### src/rtl/proc_seq_pkg.sv
// ============================================================================
//  Module      : proc_seq_pkg
//  Description : Shared widths, sequencer state encoding and processor opcodes
//  Revision    : 1.0  initial release
// ============================================================================
`default_nettype none

package proc_seq_pkg;

    localparam int IW_DEFAULT = 12;
    localparam int DW_DEFAULT = 16;

    typedef enum logic [1:0] {
        ST_IDLE  = 2'd0,
        ST_RUN   = 2'd1,
        ST_PAUSE = 2'd2
    } seq_state_t;

    // instruction[11:8] = opcode, [7:4] = Rx, [3:0] = Ry
    localparam logic [3:0] OP_LOAD = 4'b0001;
    localparam logic [3:0] OP_MOVE = 4'b0010;
    localparam logic [3:0] OP_ADD  = 4'b0011;
    localparam logic [3:0] OP_SUB  = 4'b0100;

endpackage

`default_nettype wire

### src/rtl/seq_prog_mem.sv
// ============================================================================
//  Module      : seq_prog_mem
//  Description : Program store, synchronous write / asynchronous read
//  Revision    : 1.0  initial release
// ============================================================================
`default_nettype none

module seq_prog_mem #(
    parameter int DEPTH = 16,
    parameter int AW    = 4,
    parameter int WIDTH = 28
) (
    input  logic             i_clk,
    input  logic             i_we,
    input  logic [AW-1:0]    i_waddr,
    input  logic [WIDTH-1:0] i_wdata,
    input  logic [AW-1:0]    i_raddr,
    output logic [WIDTH-1:0] o_rdata
);

    logic [WIDTH-1:0] r_mem [DEPTH];

    always_ff @(posedge i_clk) begin
        if (i_we) begin
            r_mem[i_waddr] <= i_wdata;
        end
    end

    assign o_rdata = r_mem[i_raddr];

endmodule

`default_nettype wire

### src/rtl/proc_instr_sequencer.sv
// ============================================================================
//  Module      : proc_instr_sequencer
//  Description : Plays a loaded {instruction, data} program into the processor
//  Revision    : 1.0  initial release
// ============================================================================
`default_nettype none

module proc_instr_sequencer
    import proc_seq_pkg::*;
#(
    parameter int IW          = IW_DEFAULT,
    parameter int DW          = DW_DEFAULT,
    parameter int DEPTH       = 16,
    parameter int AW          = 4,
    parameter int HOLD_CYCLES = 1
) (
    input  logic          clk,
    input  logic          rst,
    input  logic          load_en,
    input  logic [AW-1:0] load_addr,
    input  logic [IW-1:0] load_instr,
    input  logic [DW-1:0] load_data,
    input  logic [AW:0]   prog_len,
    input  logic          start,
    input  logic          pause,
    input  logic          abort,
    output logic [IW-1:0] instruction_F,
    output logic [DW-1:0] data,
    output logic          w,
    output logic [AW-1:0] pc,
    output logic          busy,
    output logic          done
);

    localparam int                c_hold_w    = (HOLD_CYCLES > 1) ? $clog2(HOLD_CYCLES) : 1;
    localparam logic [c_hold_w-1:0] c_hold_last = c_hold_w'(HOLD_CYCLES - 1);
    localparam logic [AW:0]       c_depth     = (AW + 1)'(DEPTH);

    seq_state_t          r_state;
    logic [AW:0]         r_len;
    logic [c_hold_w-1:0] r_hold;

    logic                w_idle;
    logic [AW-1:0]       w_rd_addr;
    logic [IW+DW-1:0]    w_rd_entry;
    logic [AW:0]         w_len_clamped;
    logic                w_last_entry;
    logic                w_end;

    assign w_idle        = (r_state == ST_IDLE);
    assign w_len_clamped = (prog_len > c_depth) ? c_depth : prog_len;
    assign w_last_entry  = ({1'b0, pc} == (r_len - {{AW{1'b0}}, 1'b1}));
    assign w_end         = (r_state == ST_RUN) && !abort && !pause &&
                           (r_hold == c_hold_last) && w_last_entry;
    // In IDLE the only read needed is entry 0; in RUN it is the upcoming entry
    assign w_rd_addr     = (r_state == ST_RUN) ? (pc + AW'(1)) : '0;

    seq_prog_mem #(
        .DEPTH (DEPTH),
        .AW    (AW),
        .WIDTH (IW + DW)
    ) u_mem (
        .i_clk   (clk),
        .i_we    (load_en && w_idle),
        .i_waddr (load_addr),
        .i_wdata ({load_instr, load_data}),
        .i_raddr (w_rd_addr),
        .o_rdata (w_rd_entry)
    );

    always_ff @(posedge clk) begin
        if (rst) begin
            r_state       <= ST_IDLE;
            r_len         <= '0;
            r_hold        <= '0;
            instruction_F <= '0;
            data          <= '0;
            w             <= 1'b0;
            pc            <= '0;
            busy          <= 1'b0;
            done          <= 1'b0;
        end else begin
            done <= 1'b0;
            if (!w_idle && (abort || w_end)) begin
                r_state       <= ST_IDLE;
                r_hold        <= '0;
                instruction_F <= '0;
                data          <= '0;
                w             <= 1'b0;
                pc            <= '0;
                busy          <= 1'b0;
                done          <= w_end;
            end else begin
                case (r_state)
                    ST_IDLE: begin
                        if (start && !abort) begin
                            r_len <= w_len_clamped;
                            if (w_len_clamped == '0) begin
                                done <= 1'b1;
                            end else begin
                                r_state       <= ST_RUN;
                                r_hold        <= '0;
                                pc            <= '0;
                                instruction_F <= w_rd_entry[IW+DW-1:DW];
                                data          <= w_rd_entry[DW-1:0];
                                w             <= 1'b1;
                                busy          <= 1'b1;
                            end
                        end
                    end
                    ST_RUN: begin
                        // The cycle in which pause is sampled is not credited to the entry
                        if (pause) begin
                            r_state <= ST_PAUSE;
                            w       <= 1'b0;
                        end else if (r_hold == c_hold_last) begin
                            r_hold        <= '0;
                            pc            <= pc + AW'(1);
                            instruction_F <= w_rd_entry[IW+DW-1:DW];
                            data          <= w_rd_entry[DW-1:0];
                        end else begin
                            r_hold <= r_hold + c_hold_w'(1);
                        end
                    end
                    ST_PAUSE: begin
                        if (!pause) begin
                            r_state <= ST_RUN;
                            w       <= 1'b1;
                        end
                    end
                    default: begin
                        r_state <= ST_IDLE;
                    end
                endcase
            end
        end
    end

endmodule

`default_nettype wire

### config.mk
export PLATFORM = ihp-sg13g2
export DESIGN_NAME = proc_instr_sequencer
export DESIGN_NICKNAME = d
export VERILOG_FILES = /design/src/rtl/proc_seq_pkg.sv /design/src/rtl/seq_prog_mem.sv /design/src/rtl/proc_instr_sequencer.sv
export SDC_FILE = /design/constraint.sdc
export NUM_CORES = 1
export LEC_CHECK = 0
export ABC_CLOCK_PERIOD_IN_PS = 2800
export BUFFER_PORTS_ARGS = -buffer_cell sg13g2_buf_1
export CORE_MARGIN = 30
export CORE_UTILIZATION = 40
export CTS_CLUSTER_DIAMETER = 40
export DETAILED_ROUTE_END_ITERATION = 8
export PLACE_DENSITY = 0.57
export REMOVE_ABC_BUFFERS = 1
export SLEW_MARGIN = 10
export SYNTH_ARGS = -nofsm -noshare
export SYNTH_HDL_FRONTEND = slang
export SYNTH_SLANG_ARGS = --single-unit
### constraint.sdc
create_clock -name clk -period 2.8 [get_ports clk]
set_input_delay 0.28 -clock clk [delete_from_list [all_inputs] [get_ports clk]]
set_output_delay 0.28 -clock clk [all_outputs]
set_load 0.05 [all_outputs]
==> results.json, run 1 <==
{
  "synth.avg_cell_area_um2": 22.3,
  "start_kind": "flop",
  "cts_buffers": 129,
  "wl_metal3_um": 47800,
  "clock_latency_ns": 0.36,
  "cts.clk_slew.worst_paths_ns": 0.02,
  "die-area_um2": 161000,
  "grt_max_degree": 17,
  "setup_viol": 0,
  "rsz0062_at_grt": "false",
  "fin_worst_skew_ns": 0.0231,
  "r2r_setup_slack_ns": 0.55,
  "grt_use_total_pct": 8.03,
  "cp_top_family": "buffers and inverters",
  "fp.dieW_um": 402,
  "drv_fanout": 1,
  "wire_per_inst_um": 33.8,
  "cpMostUsedCell": "buf_1",
  "place_hpwl_um": 75100,
  "final_cells": 2945,
  "yosys_register_bits": 490,
  "ant_nets": 0,
  "antenna_found_initial": 0,
  "end_kind": "flop",
  "syn_to_final_growth_pct": 21.4,
  "dr_wl_metal4_um": 2160,
  "pwr-share-comb_pct": 9.1,
  "switching_share_pct": 18.1,
  "grt-ovfl-total": 0,
  "fmax_mhz": 444,
  "crit_fanout": 8,
  "final_cell_area_um2": 56700,
  "clock_path_buffers": 3,
  "synth_sequential_area_ratio_pct": 51.4,
  "start_util_pct": 40.2,
  "placed_cell_area_um2": 49600,
  "rr_worst_depth": 11,
  "drc_errors": 0,
  "slowest_delay_ns": 0.26,
  "timing.final.crit_share_pct": 80.5,
  "setup_ws_ns": 0.546,
  "path_cells": "nor2b_1 -> buf_1 -> buf_1 -> buf_1 -> buf_1 -> buf_1 -> nand4_1 -> and3_1 -> a221oi_1 -> a21oi_1 -> nor4_2",
  "fin_crit_ns": 2.25,
  "fin_nets": 2900,
  "power_frac_seq_pct": 49.0,
  "status": "finished, violations left",
  "vias_per_cell": 6.08,
  "ioPinCount": 78,
  "tns_ns": 0,
  "vdd_ir_drop_max_mv": 30.7,
  "die_h_um": 402,
  "maxCapViolCount": 0,
  "cts_root_buf": "buf_16",
  "hold_viol_final": 0,
  "p_int_mw": 20.6,
  "routed_wl_um": 99400,
  "dr.pass1.iters": 5,
  "synth.distinct_cells": 43,
  "num_rows": 90,
  "grt_pass1_wl_um": 148000,
  "critical_path_class": "flop to flop",
  "worst_pin_slew_ns": 0.791,
  "syn_inst": 2094,
  "timing.rr.start": "r_state[0]$_SDFFE_PP0P_",
  "slew_violations": 0,
  "slew_headroom_pct": 68.5,
  "cpMaxStageDelayCell": "dfrbpq_1",
  "clock_power_share_pct": 41.9,
  "grt_pass1_vias": 19200,
  "leakage_nw": 4120,
  "hold_depth": 2,
  "total_power_mw": 25.2,
  "core_um2": 116000,
  "layout_common_cells": "dfrbpq_1 (490), tiehi (490), mux2_1 (485), buf_1 (353), buf_16 (134)",
  "min_to": "u_mem.r_mem[11][16]$_DFFE_PP_",
  "place_ws_ns": 0.586,
  "worstReg2RegEnd": "instruction_F[9]$_SDFFE_PP0P_",
  "cp.buffers_inverters": 5,
  "power.switching_mw": 4.57,
  "crit_arrival_ns": 2.46,
  "gp_congestion": 0.486,
  "drive_gt1_share_pct": 11.5,
  "synth_area_um2": 46700,
  "routedLengthmetal2_um": 49500,
  "min_from": "load_instr[0]",
  "n_tap_cell": 0,
  "cts_tree": "done",
  "n_antenna_cell": 0,
  "power_density_nw_per_um2": 445,
  "hold_path_class": "input port to flop",
  "htree_levels": 4,
  "ys_warn_count": 1,
  "post_cts_resized": 0,
  "drt-initial-drc-count": 874,
  "synth_ff_type": "dfrbpq_1",
  "cts_num_sinks": 490,
  "portBuffers": 77,
  "dr_total_vias": 17900,
  "dp_cells": 2725,
  "violations": "fanout limit",
  "worstPathRequired_ns": 3.00
}
-- timing repair --
action,in CTS,in global routing
hold buffers,0,1
setup buffers,0,0
endpoints found under the hold margin,0,2
-- Yosys cell counts, types with 50 or more instances --
cell type  count  share of area, %
nand4_1       59               1.4
a221oi_1      75               2.3
dfrbpq_1     490                51
inv_1         74              0.86
buf_4         52               1.6
nor2b_1       50              0.97
a21oi_1       54               1.0
o21ai_1       72               1.4
buf_8         69               3.5
mux2_1       485                19
buf_1         76               1.2
nand3_1       62               1.2
and4_1        53               1.6
nand2_1       55              0.86
nor2_1        50              0.78
buf_2         51              0.99
-- worst reg2reg max path: stages (launching register included) --
cell      delay [ns]
dfrbpq_1        0.26
nor2b_1         0.23
buf_1           0.23
buf_1           0.19
buf_1           0.19
buf_1           0.19
buf_1           0.16
nand4_1         0.13
and3_1          0.11
a221oi_1        0.17
a21oi_1         0.13
nor4_2          0.13
-- worst max-delay path by stage --
stage                       startpoint                            end  slack (ns)  depth (start not counted)
2_1_floorplan       pc[2]$_SDFFE_PP0P_           data[0]$_SDFFE_PP0P_       -2.44                          6
6_report       r_state[0]$_SDFFE_PP0P_  instruction_F[9]$_SDFFE_PP0P_        0.55                         11
3_3_place_gp   r_state[0]$_SDFFE_PP0P_  u_mem.r_mem[12][19]$_DFFE_PP_        0.66                          5
3_5_place_dp   r_state[0]$_SDFFE_PP0P_  u_mem.r_mem[12][15]$_DFFE_PP_        0.59                          5
5_1_grt        r_state[0]$_SDFFE_PP0P_  instruction_F[9]$_SDFFE_PP0P_        0.42                         11
4_1_cts        r_state[0]$_SDFFE_PP0P_  u_mem.r_mem[12][16]$_DFFE_PP_        0.57                          5
-- kinds of logic (layout without fill, tap and decap cells) --
| kind of cell | Yosys count | count (layout) | synth area share [%] |
|---|---|---|---|
| simple gates | 495 | 495 | 11.8 |
| compound gates | 251 | 251 | 6.21 |
| mux | 516 | 516 | 21.4 |
| other cells | 1 | 490 | 0.0156 |
| xor+xnor | 9 | 9 | 0.280 |
| flops | 490 | 490 | 51.4 |
| buf+inv | 332 | 694 | 8.87 |
-- per-layer routing --
layer / share of wire, % / up-vias / global-route usage, %
Metal3: 48 / 339 / 14.0
Metal5: 0.0070 / - / 0
Metal4: 2.2 / 2 / 0.164
Metal1: - / 9152 / -
Metal2: 50 / 8427 / 18.3
-- area by class of cell --
class	instances	area, µm²
timing repair buffer	398	3120
fill	6429	59400
clock inverter	64	479
sequential	490	24000
inverter	77	425
clock buffer	155	6570
tie	490	3560
multi-input combinational	1271	18500
-- registers in the layout, summed over array words and instances, names as in the netlist --
register       flops
data              16
r_len              5
done               1
u_mem.r_mem      448
r_state            2
pc                 4
w                  1
busy               1
instruction_F     12
-- power groups by stage --
stage | sequential (mW) | clock, mW | combinational (mW)
after floorplan | 12.2 | 0 | 1.72
after global placement | 12.4 | 0 | 2.23
after detailed placement | 12.4 | 0 | 2.27
after CTS | 12.4 | 10.6 | 2.31
after global routing | 12.5 | 10.9 | 2.54
final | 12.3 | 10.6 | 2.30
-- stage by stage --
| step | hold WS, ns | utilization (%) |
|---|---|---|
| after floorplan | 0.279 | - |
| after global placement | 0.280 | 42.7 |
| after detailed placement | 0.296 | 42.7 |
| after CTS | 0.0709 | 48.8 |
| after global routing | 0.00349 | 48.8 |
| final | 0.136 | 48.8 |
Power figures use the tool's default switching activity.
==> run 2, diff against run 1 <==
ABC_CLOCK_PERIOD_IN_PS = 2200   (was 2800)
clock period = 2.2 ns   (was 2.8 ns; I/O delays follow)
==> results.json, run 2 (same netlist as run 1, synthesis figures left out) <==
{
  "worst_pin_slew_ns": 0.562,
  "start_util_pct": 40.2,
  "vdd_ir_drop_max_mv": 12.1,
  "max_flop_register": "u_mem.r_mem",
  "core_um2": 116000,
  "drive_gt1_share_pct": 11.9,
  "grt-ovfl-total": 0,
  "crit_arrival_ns": 2.26,
  "place_ws_ns": 0.203,
  "cts_num_sinks": 490,
  "slew_headroom_pct": 77.6,
  "start_kind": "flop",
  "clock_latency_ns": 0.36,
  "grt_pass1_wl_um": 150000,
  "dr_total_vias": 17800,
  "cts_tree": "done",
  "fin_crit_ns": 2.05,
  "vias_per_cell": 6.00,
  "drt-initial-drc-count": 795,
  "holdWs_ns": 0.0872,
  "end_kind": "flop",
  "fin_worst_skew_ns": 0.0228,
  "layout_common_cells": "dfrbpq_1 (490), tiehi (490), mux2_1 (485), buf_1 (355), buf_16 (134)",
  "hold_buffers": 0,
  "fmax_mhz": 489,
  "tns_ns": 0,
  "slowest_delay_ns": 0.33,
  "reg_top3": "u_mem.r_mem: 448 flops, data: 16 flops, instruction_F: 12 flops",
  "worstPathRequired_ns": 2.41,
  "fp.dieW_um": 402,
  "dr.pass1.iters": 5,
  "critical_path_class": "flop to flop",
  "num_rows": 90,
  "path_cells": "and2_2 -> xnor2_1 -> buf_1 -> buf_1 -> buf_1 -> nand3_1 -> nand3_1 -> a21oi_1 -> nor4_2",
  "cts_root_buf": "buf_16",
  "hold_viol_final": 0,
  "rsz0062_at_grt": "false",
  "wire_per_inst_um": 33.7,
  "grt_use_total_pct": 8.12,
  "clock_path_buffers": 3,
  "leakage_nw": 4110,
  "gp_congestion": 0.491,
  "die-area_um2": 161000,
  "fin_nets": 2927,
  "routed_wl_um": 100000,
  "ioPinCount": 78,
  "post_cts_resized": 0,
  "timing.final.crit_share_pct": 93.0,
  "slew_violations": 0,
  "dr_wl_metal4_um": 1900,
  "crit_fanout": 8,
  "place_hpwl_um": 75600,
  "syn_to_final_growth_pct": 22.0,
  "fillCellCount": 6439,
  "drv_fanout": 1,
  "dp_cells": 2753,
  "final_cells": 2968,
  "n_antenna_cell": 0,
  "ant_nets": 0,
  "grt_max_degree": 17,
  "cpMostUsedCell": "buf_1",
  "die_h_um": 402,
  "cts.clk_slew.worst_paths_ns": 0.02,
  "cpMaxStageDelayCell": "xnor2_1",
  "final-seq-area_um2": 24000,
  "grt_pass1_vias": 19200,
  "r2r_setup_slack_ns": 0.15,
  "setup_viol": 0,
  "status": "finished, violations left",
  "wl_metal3_um": 48800,
  "cts_buffers": 122,
  "n_tap_cell": 0,
  "post-cts-setup-buffers": 0,
  "htree_levels": 4,
  "violations": "fanout limit",
  "hold_path_class": "input port to flop",
  "routedLengthmetal2_um": 49300,
  "power_density_nw_per_um2": 561,
  "maxCapViolCount": 0,
  "portBuffers": 77,
  "setup_ws_ns": 0.154,
  "drc_errors": 0,
  "multi_input_area_um2": 18500,
  "antenna_found_initial": 0,
  "largest_reg_flops": 448
}
==> run 2: cell count changes in the layout (fill, tap and decap cells not counted), sizes merged <==
cell	previous run	this run
inv	141	132
buf	552	578
dlygate4sd3	1	7
==> run 2: layout make-up <==
class | count | share of cell area (%)
timing repair buffer | 432 | 6.16
tie | 490 | 6.25
clock buffer | 153 | 11.5
sequential | 490 | 42.2
clock inverter | 55 | 0.711
multi-input combinational | 1271 | 32.5
inverter | 77 | 0.746
==> run 2: final timing paths <==
kind,from,to,cells after the start
worst min-delay path,load_data[14],u_mem.r_mem[11][14]$_DFFE_PP_,2
worst max-delay path,pc[0]$_SDFFE_PP0P_,data[12]$_SDFFE_PP0P_,9
worst max register to register,pc[0]$_SDFFE_PP0P_,data[12]$_SDFFE_PP0P_,9
worst min register to register,busy$_SDFFE_PP0P_,busy$_SDFFE_PP0P_,2
==> run 2: per-stage QoR <==
step                      area (µm²)  util, %  power, mW
after detailed placement       49900     43.0       18.7
after global routing           56900     49.0       32.9
final                          56900     49.0       31.9
after floorplan                46500        -       17.8
after global placement         49900     43.0       18.6
after CTS                      56800     48.9       32.0
==> run 2: metal layers <==
| metal | vias to the layer above | share of wire (%) | global-route usage [%] |
|---|---|---|---|
| Metal1 | 9204 | - | - |
| Metal2 | 8319 | 49 | 18.2 |
| Metal3 | 291 | 49 | 14.5 |
| Metal4 | 2 | 1.9 | 0.0546 |
| Metal5 | - | 0.018 | 0 |
==> run 2: worst max-delay path: cells and delay by family (launching register included) <==
family | cells | cell delay, ns
buffers and inverters | 3 | 0.73
AND/OR/NAND/NOR | 4 | 0.50
XOR/XNOR | 1 | 0.33
flip-flops | 1 | 0.26
AO/OA/AOI/OAI | 1 | 0.10
==> run 2: report_power, final <==
part / internal, mW / total, mW / switching, mW
registers: 14.9 / 15.7 / 0.793
clock network: 9.56 / 13.3 / 3.69
logic: 1.70 / 2.95 / 1.25
==> run 3, diff against run 2 <==
CTS_CLUSTER_SIZE = 4   (was default)
SYNTH_HIERARCHICAL = 1   (was default)
==> results.json, run 3 <==
{
  "status": "finished, violations left",
  "violations": "fanout limit",
  "fin_worst_skew_ns": 0.0181,
  "power_density_nw_per_um2": 635,
  "synth_top_area_share_pct": 56.4,
  "synth_commonest_cells": "dfrbpq_1 (490), mux2_1 (445), mux4_1 (112)",
  "clock_latency_ns": 0.40,
  "total_power_mw": 34.7,
  "yosys_register_bits": 490,
  "post-cts-setup-buffers": 0,
  "ys_warn_count": 4,
  "grt_pass1_wl_um": 122000,
  "critical_path_class": "flop to flop",
  "cts.clk_slew.worst_paths_ns": 0.02,
  "synth_most_common_cell": "dfrbpq_1",
  "placed_cell_area_um2": 45800,
  "dr.pass1.iters": 4,
  "die_h_um": 386,
  "synth_sequential_area_ratio_pct": 56.4,
  "drc_errors": 0,
  "multi_input_area_um2": 15300,
  "vias_per_cell": 5.82,
  "synth_area_um2": 42600,
  "crit_fanout": 8,
  "drt-initial-drc-count": 393,
  "num_rows": 86,
  "final_cells": 2367,
  "place_hpwl_um": 58800,
  "leakage_nw": 3690,
  "synth_ff_type": "dfrbpq_1",
  "synth.avg_cell_area_um2": 27.9,
  "portBuffers": 77,
  "gp_congestion": 0.499,
  "timing.final.crit_share_pct": 87.8,
  "wire_per_inst_um": 34.6,
  "netlist_top_cells_area": "dfrbpq_1 (56%), mux2_1 (19%), mux4_1 (10%)",
  "ant_nets": 0,
  "grt_use_total_pct": 7.23,
  "n_tap_cell": 0,
  "vdd_ir_drop_max_mv": 19.8,
  "dp_cells": 2144,
  "setup_ws_ns": 0.268,
  "drive_gt1_share_pct": 14.9,
  "n_antenna_cell": 0,
  "die-area_um2": 149000,
  "fp.dieW_um": 386,
  "cts_buffers": 181,
  "grt-ovfl-total": 0,
  "fin_crit_ns": 1.93,
  "core_um2": 106000,
  "clock_path_buffers": 4,
  "slew_violations": 0,
  "min_from": "load_instr[2]",
  "grt_max_degree": 17,
  "r2r_setup_slack_ns": 0.27,
  "largest_reg_flops": 448,
  "tns_ns": 0,
  "cts_tree": "done",
  "rr_worst_depth": 11,
  "final-seq-area_um2": 24000,
  "crit_arrival_ns": 2.18,
  "timing.rr.start": "pc[1]$_SDFFE_PP0P_",
  "post_cts_resized": 0,
  "layout_common_cells": "dfrbpq_1 (490), tiehi (490), mux2_1 (445), buf_1 (212), buf_16 (185)",
  "final_cell_area_um2": 54500,
  "hold_path_class": "input port to flop",
  "worst_pin_slew_ns": 0.648,
  "htree_levels": 5,
  "hold_viol_final": 0,
  "fillCellCount": 5508,
  "ioPinCount": 78,
  "dr_total_vias": 13800,
  "start_util_pct": 40.2,
  "max_flop_register": "u_mem/r_mem",
  "worstReg2RegEnd": "instruction_F[5]$_SDFFE_PP0P_",
  "cts_num_sinks": 490,
  "cts_root_buf": "buf_16",
  "end_kind": "flop",
  "fmax_mhz": 518,
  "hold_depth": 2,
  "syn_to_final_growth_pct": 28.2,
  "routed_wl_um": 81900,
  "setup_viol": 0,
  "reg_top3": "u_mem/r_mem: 448 flops, data: 16 flops, instruction_F: 12 flops",
  "place_ws_ns": 0.223,
  "rsz0062_at_grt": "false",
  "drv_fanout": 1,
  "start_kind": "flop",
  "min_to": "u_mem/r_mem[2][18]$_DFFE_PP_",
  "synth.distinct_cells": 37,
  "synth_top_area_cell": "dfrbpq_1",
  "antenna_found_initial": 0,
  "fin_nets": 2379,
  "grt_pass1_vias": 15700,
  "worstPathRequired_ns": 2.45,
  "maxCapViolCount": 0,
  "slew_headroom_pct": 74.1,
  "syn_inst": 1524
}
-- run 3: cell types whose count changed in the layout (fill, tap and decap cells not counted), moves of 52 or more --
cell,delta
buf_1,-143
mux4_1,+81
a221oi_1,-74
o21ai_1,-68
nand3_1,-59
nand4_1,-58
and4_1,-53
a22oi_1,+52
-- run 3: cells by family (layout without fill, tap and decap cells) --
group                  after synthesis  after routing  share of synthesized area, %
other                                2            490                        0.0341
buffers and inverters              225            580                          7.56
AO/OA/AOI/OAI                       80             80                          1.97
multiplexers                       588            588                          30.5
AND/OR/NAND/NOR                    132            132                          3.35
flip-flops                         490            490                          56.4
XOR/XNOR                             7              7                         0.239
-- run 3: timing repair --
action / in CTS / in global routing
hold endpoints to repair: 6 / 3
hold buffers: 6 / 3
endpoints found under the setup margin: 0 / 0
-- run 3: worst max path at each step --
stage	cells after the start	from	to	slack, ns
floorplan	9	pc[1]$_SDFFE_PP0P_	data[0]$_SDFFE_PP0P_	-6.01
global placement	9	r_state[1]$_SDFFE_PP0P_	instruction_F[0]$_SDFFE_PP0P_	0.25
detailed placement	10	pc[1]$_SDFFE_PP0P_	instruction_F[0]$_SDFFE_PP0P_	0.22
CTS	10	pc[1]$_SDFFE_PP0P_	instruction_F[0]$_SDFFE_PP0P_	0.22
global route	10	pc[1]$_SDFFE_PP0P_	data[12]$_SDFFE_PP0P_	0.06
finish	11	pc[1]$_SDFFE_PP0P_	instruction_F[5]$_SDFFE_PP0P_	0.27
-- run 3: area by class of cell --
class | instances | share of cell area [%]
clock buffer | 185 | 15.4
tie | 490 | 6.52
clock inverter | 29 | 0.319
sequential | 490 | 44.0
inverter | 62 | 0.619
timing repair buffer | 304 | 5.05
multi-input combinational | 807 | 28.1
-- run 3: worst max-delay path: stages (launching register included) --
cell      delay (ns)
dfrbpq_1        0.27
nand3_1         0.13
xor2_1          0.14
nor2_1          0.16
nor2b_1         0.18
buf_2           0.17
buf_1           0.28
a22oi_1         0.16
nand2_1         0.06
inv_1           0.04
mux2_2          0.12
nor3_1          0.08
-- run 3: layer usage --
metal / share of wire (%) / up-vias / global-route usage, % / routed length, µm
Metal1: - / 7256 / - / -
Metal2: 50 / 6409 / 16.1 / 41000
Metal3: 49 / 106 / 13.0 / 40200
Metal4: 0.83 / 2 / 0.0536 / 681
Metal5: 0.0061 / - / 0 / 5
-- run 3: where the power goes --
group / internal (mW) / switching, mW
Combinational: 1.67 / 0.962
Sequential: 14.9 / 0.765
Clock: 12.2 / 4.08
-- run 3: stage by stage --
step / hold slack [ns] / util (%)
after floorplan: 0.273 / -
after global placement: 0.290 / 43.3
after detailed placement: 0.292 / 43.3
after CTS: 0.0000311 / 51.4
after global routing: 0.0215 / 51.5
final: 0.0608 / 51.5
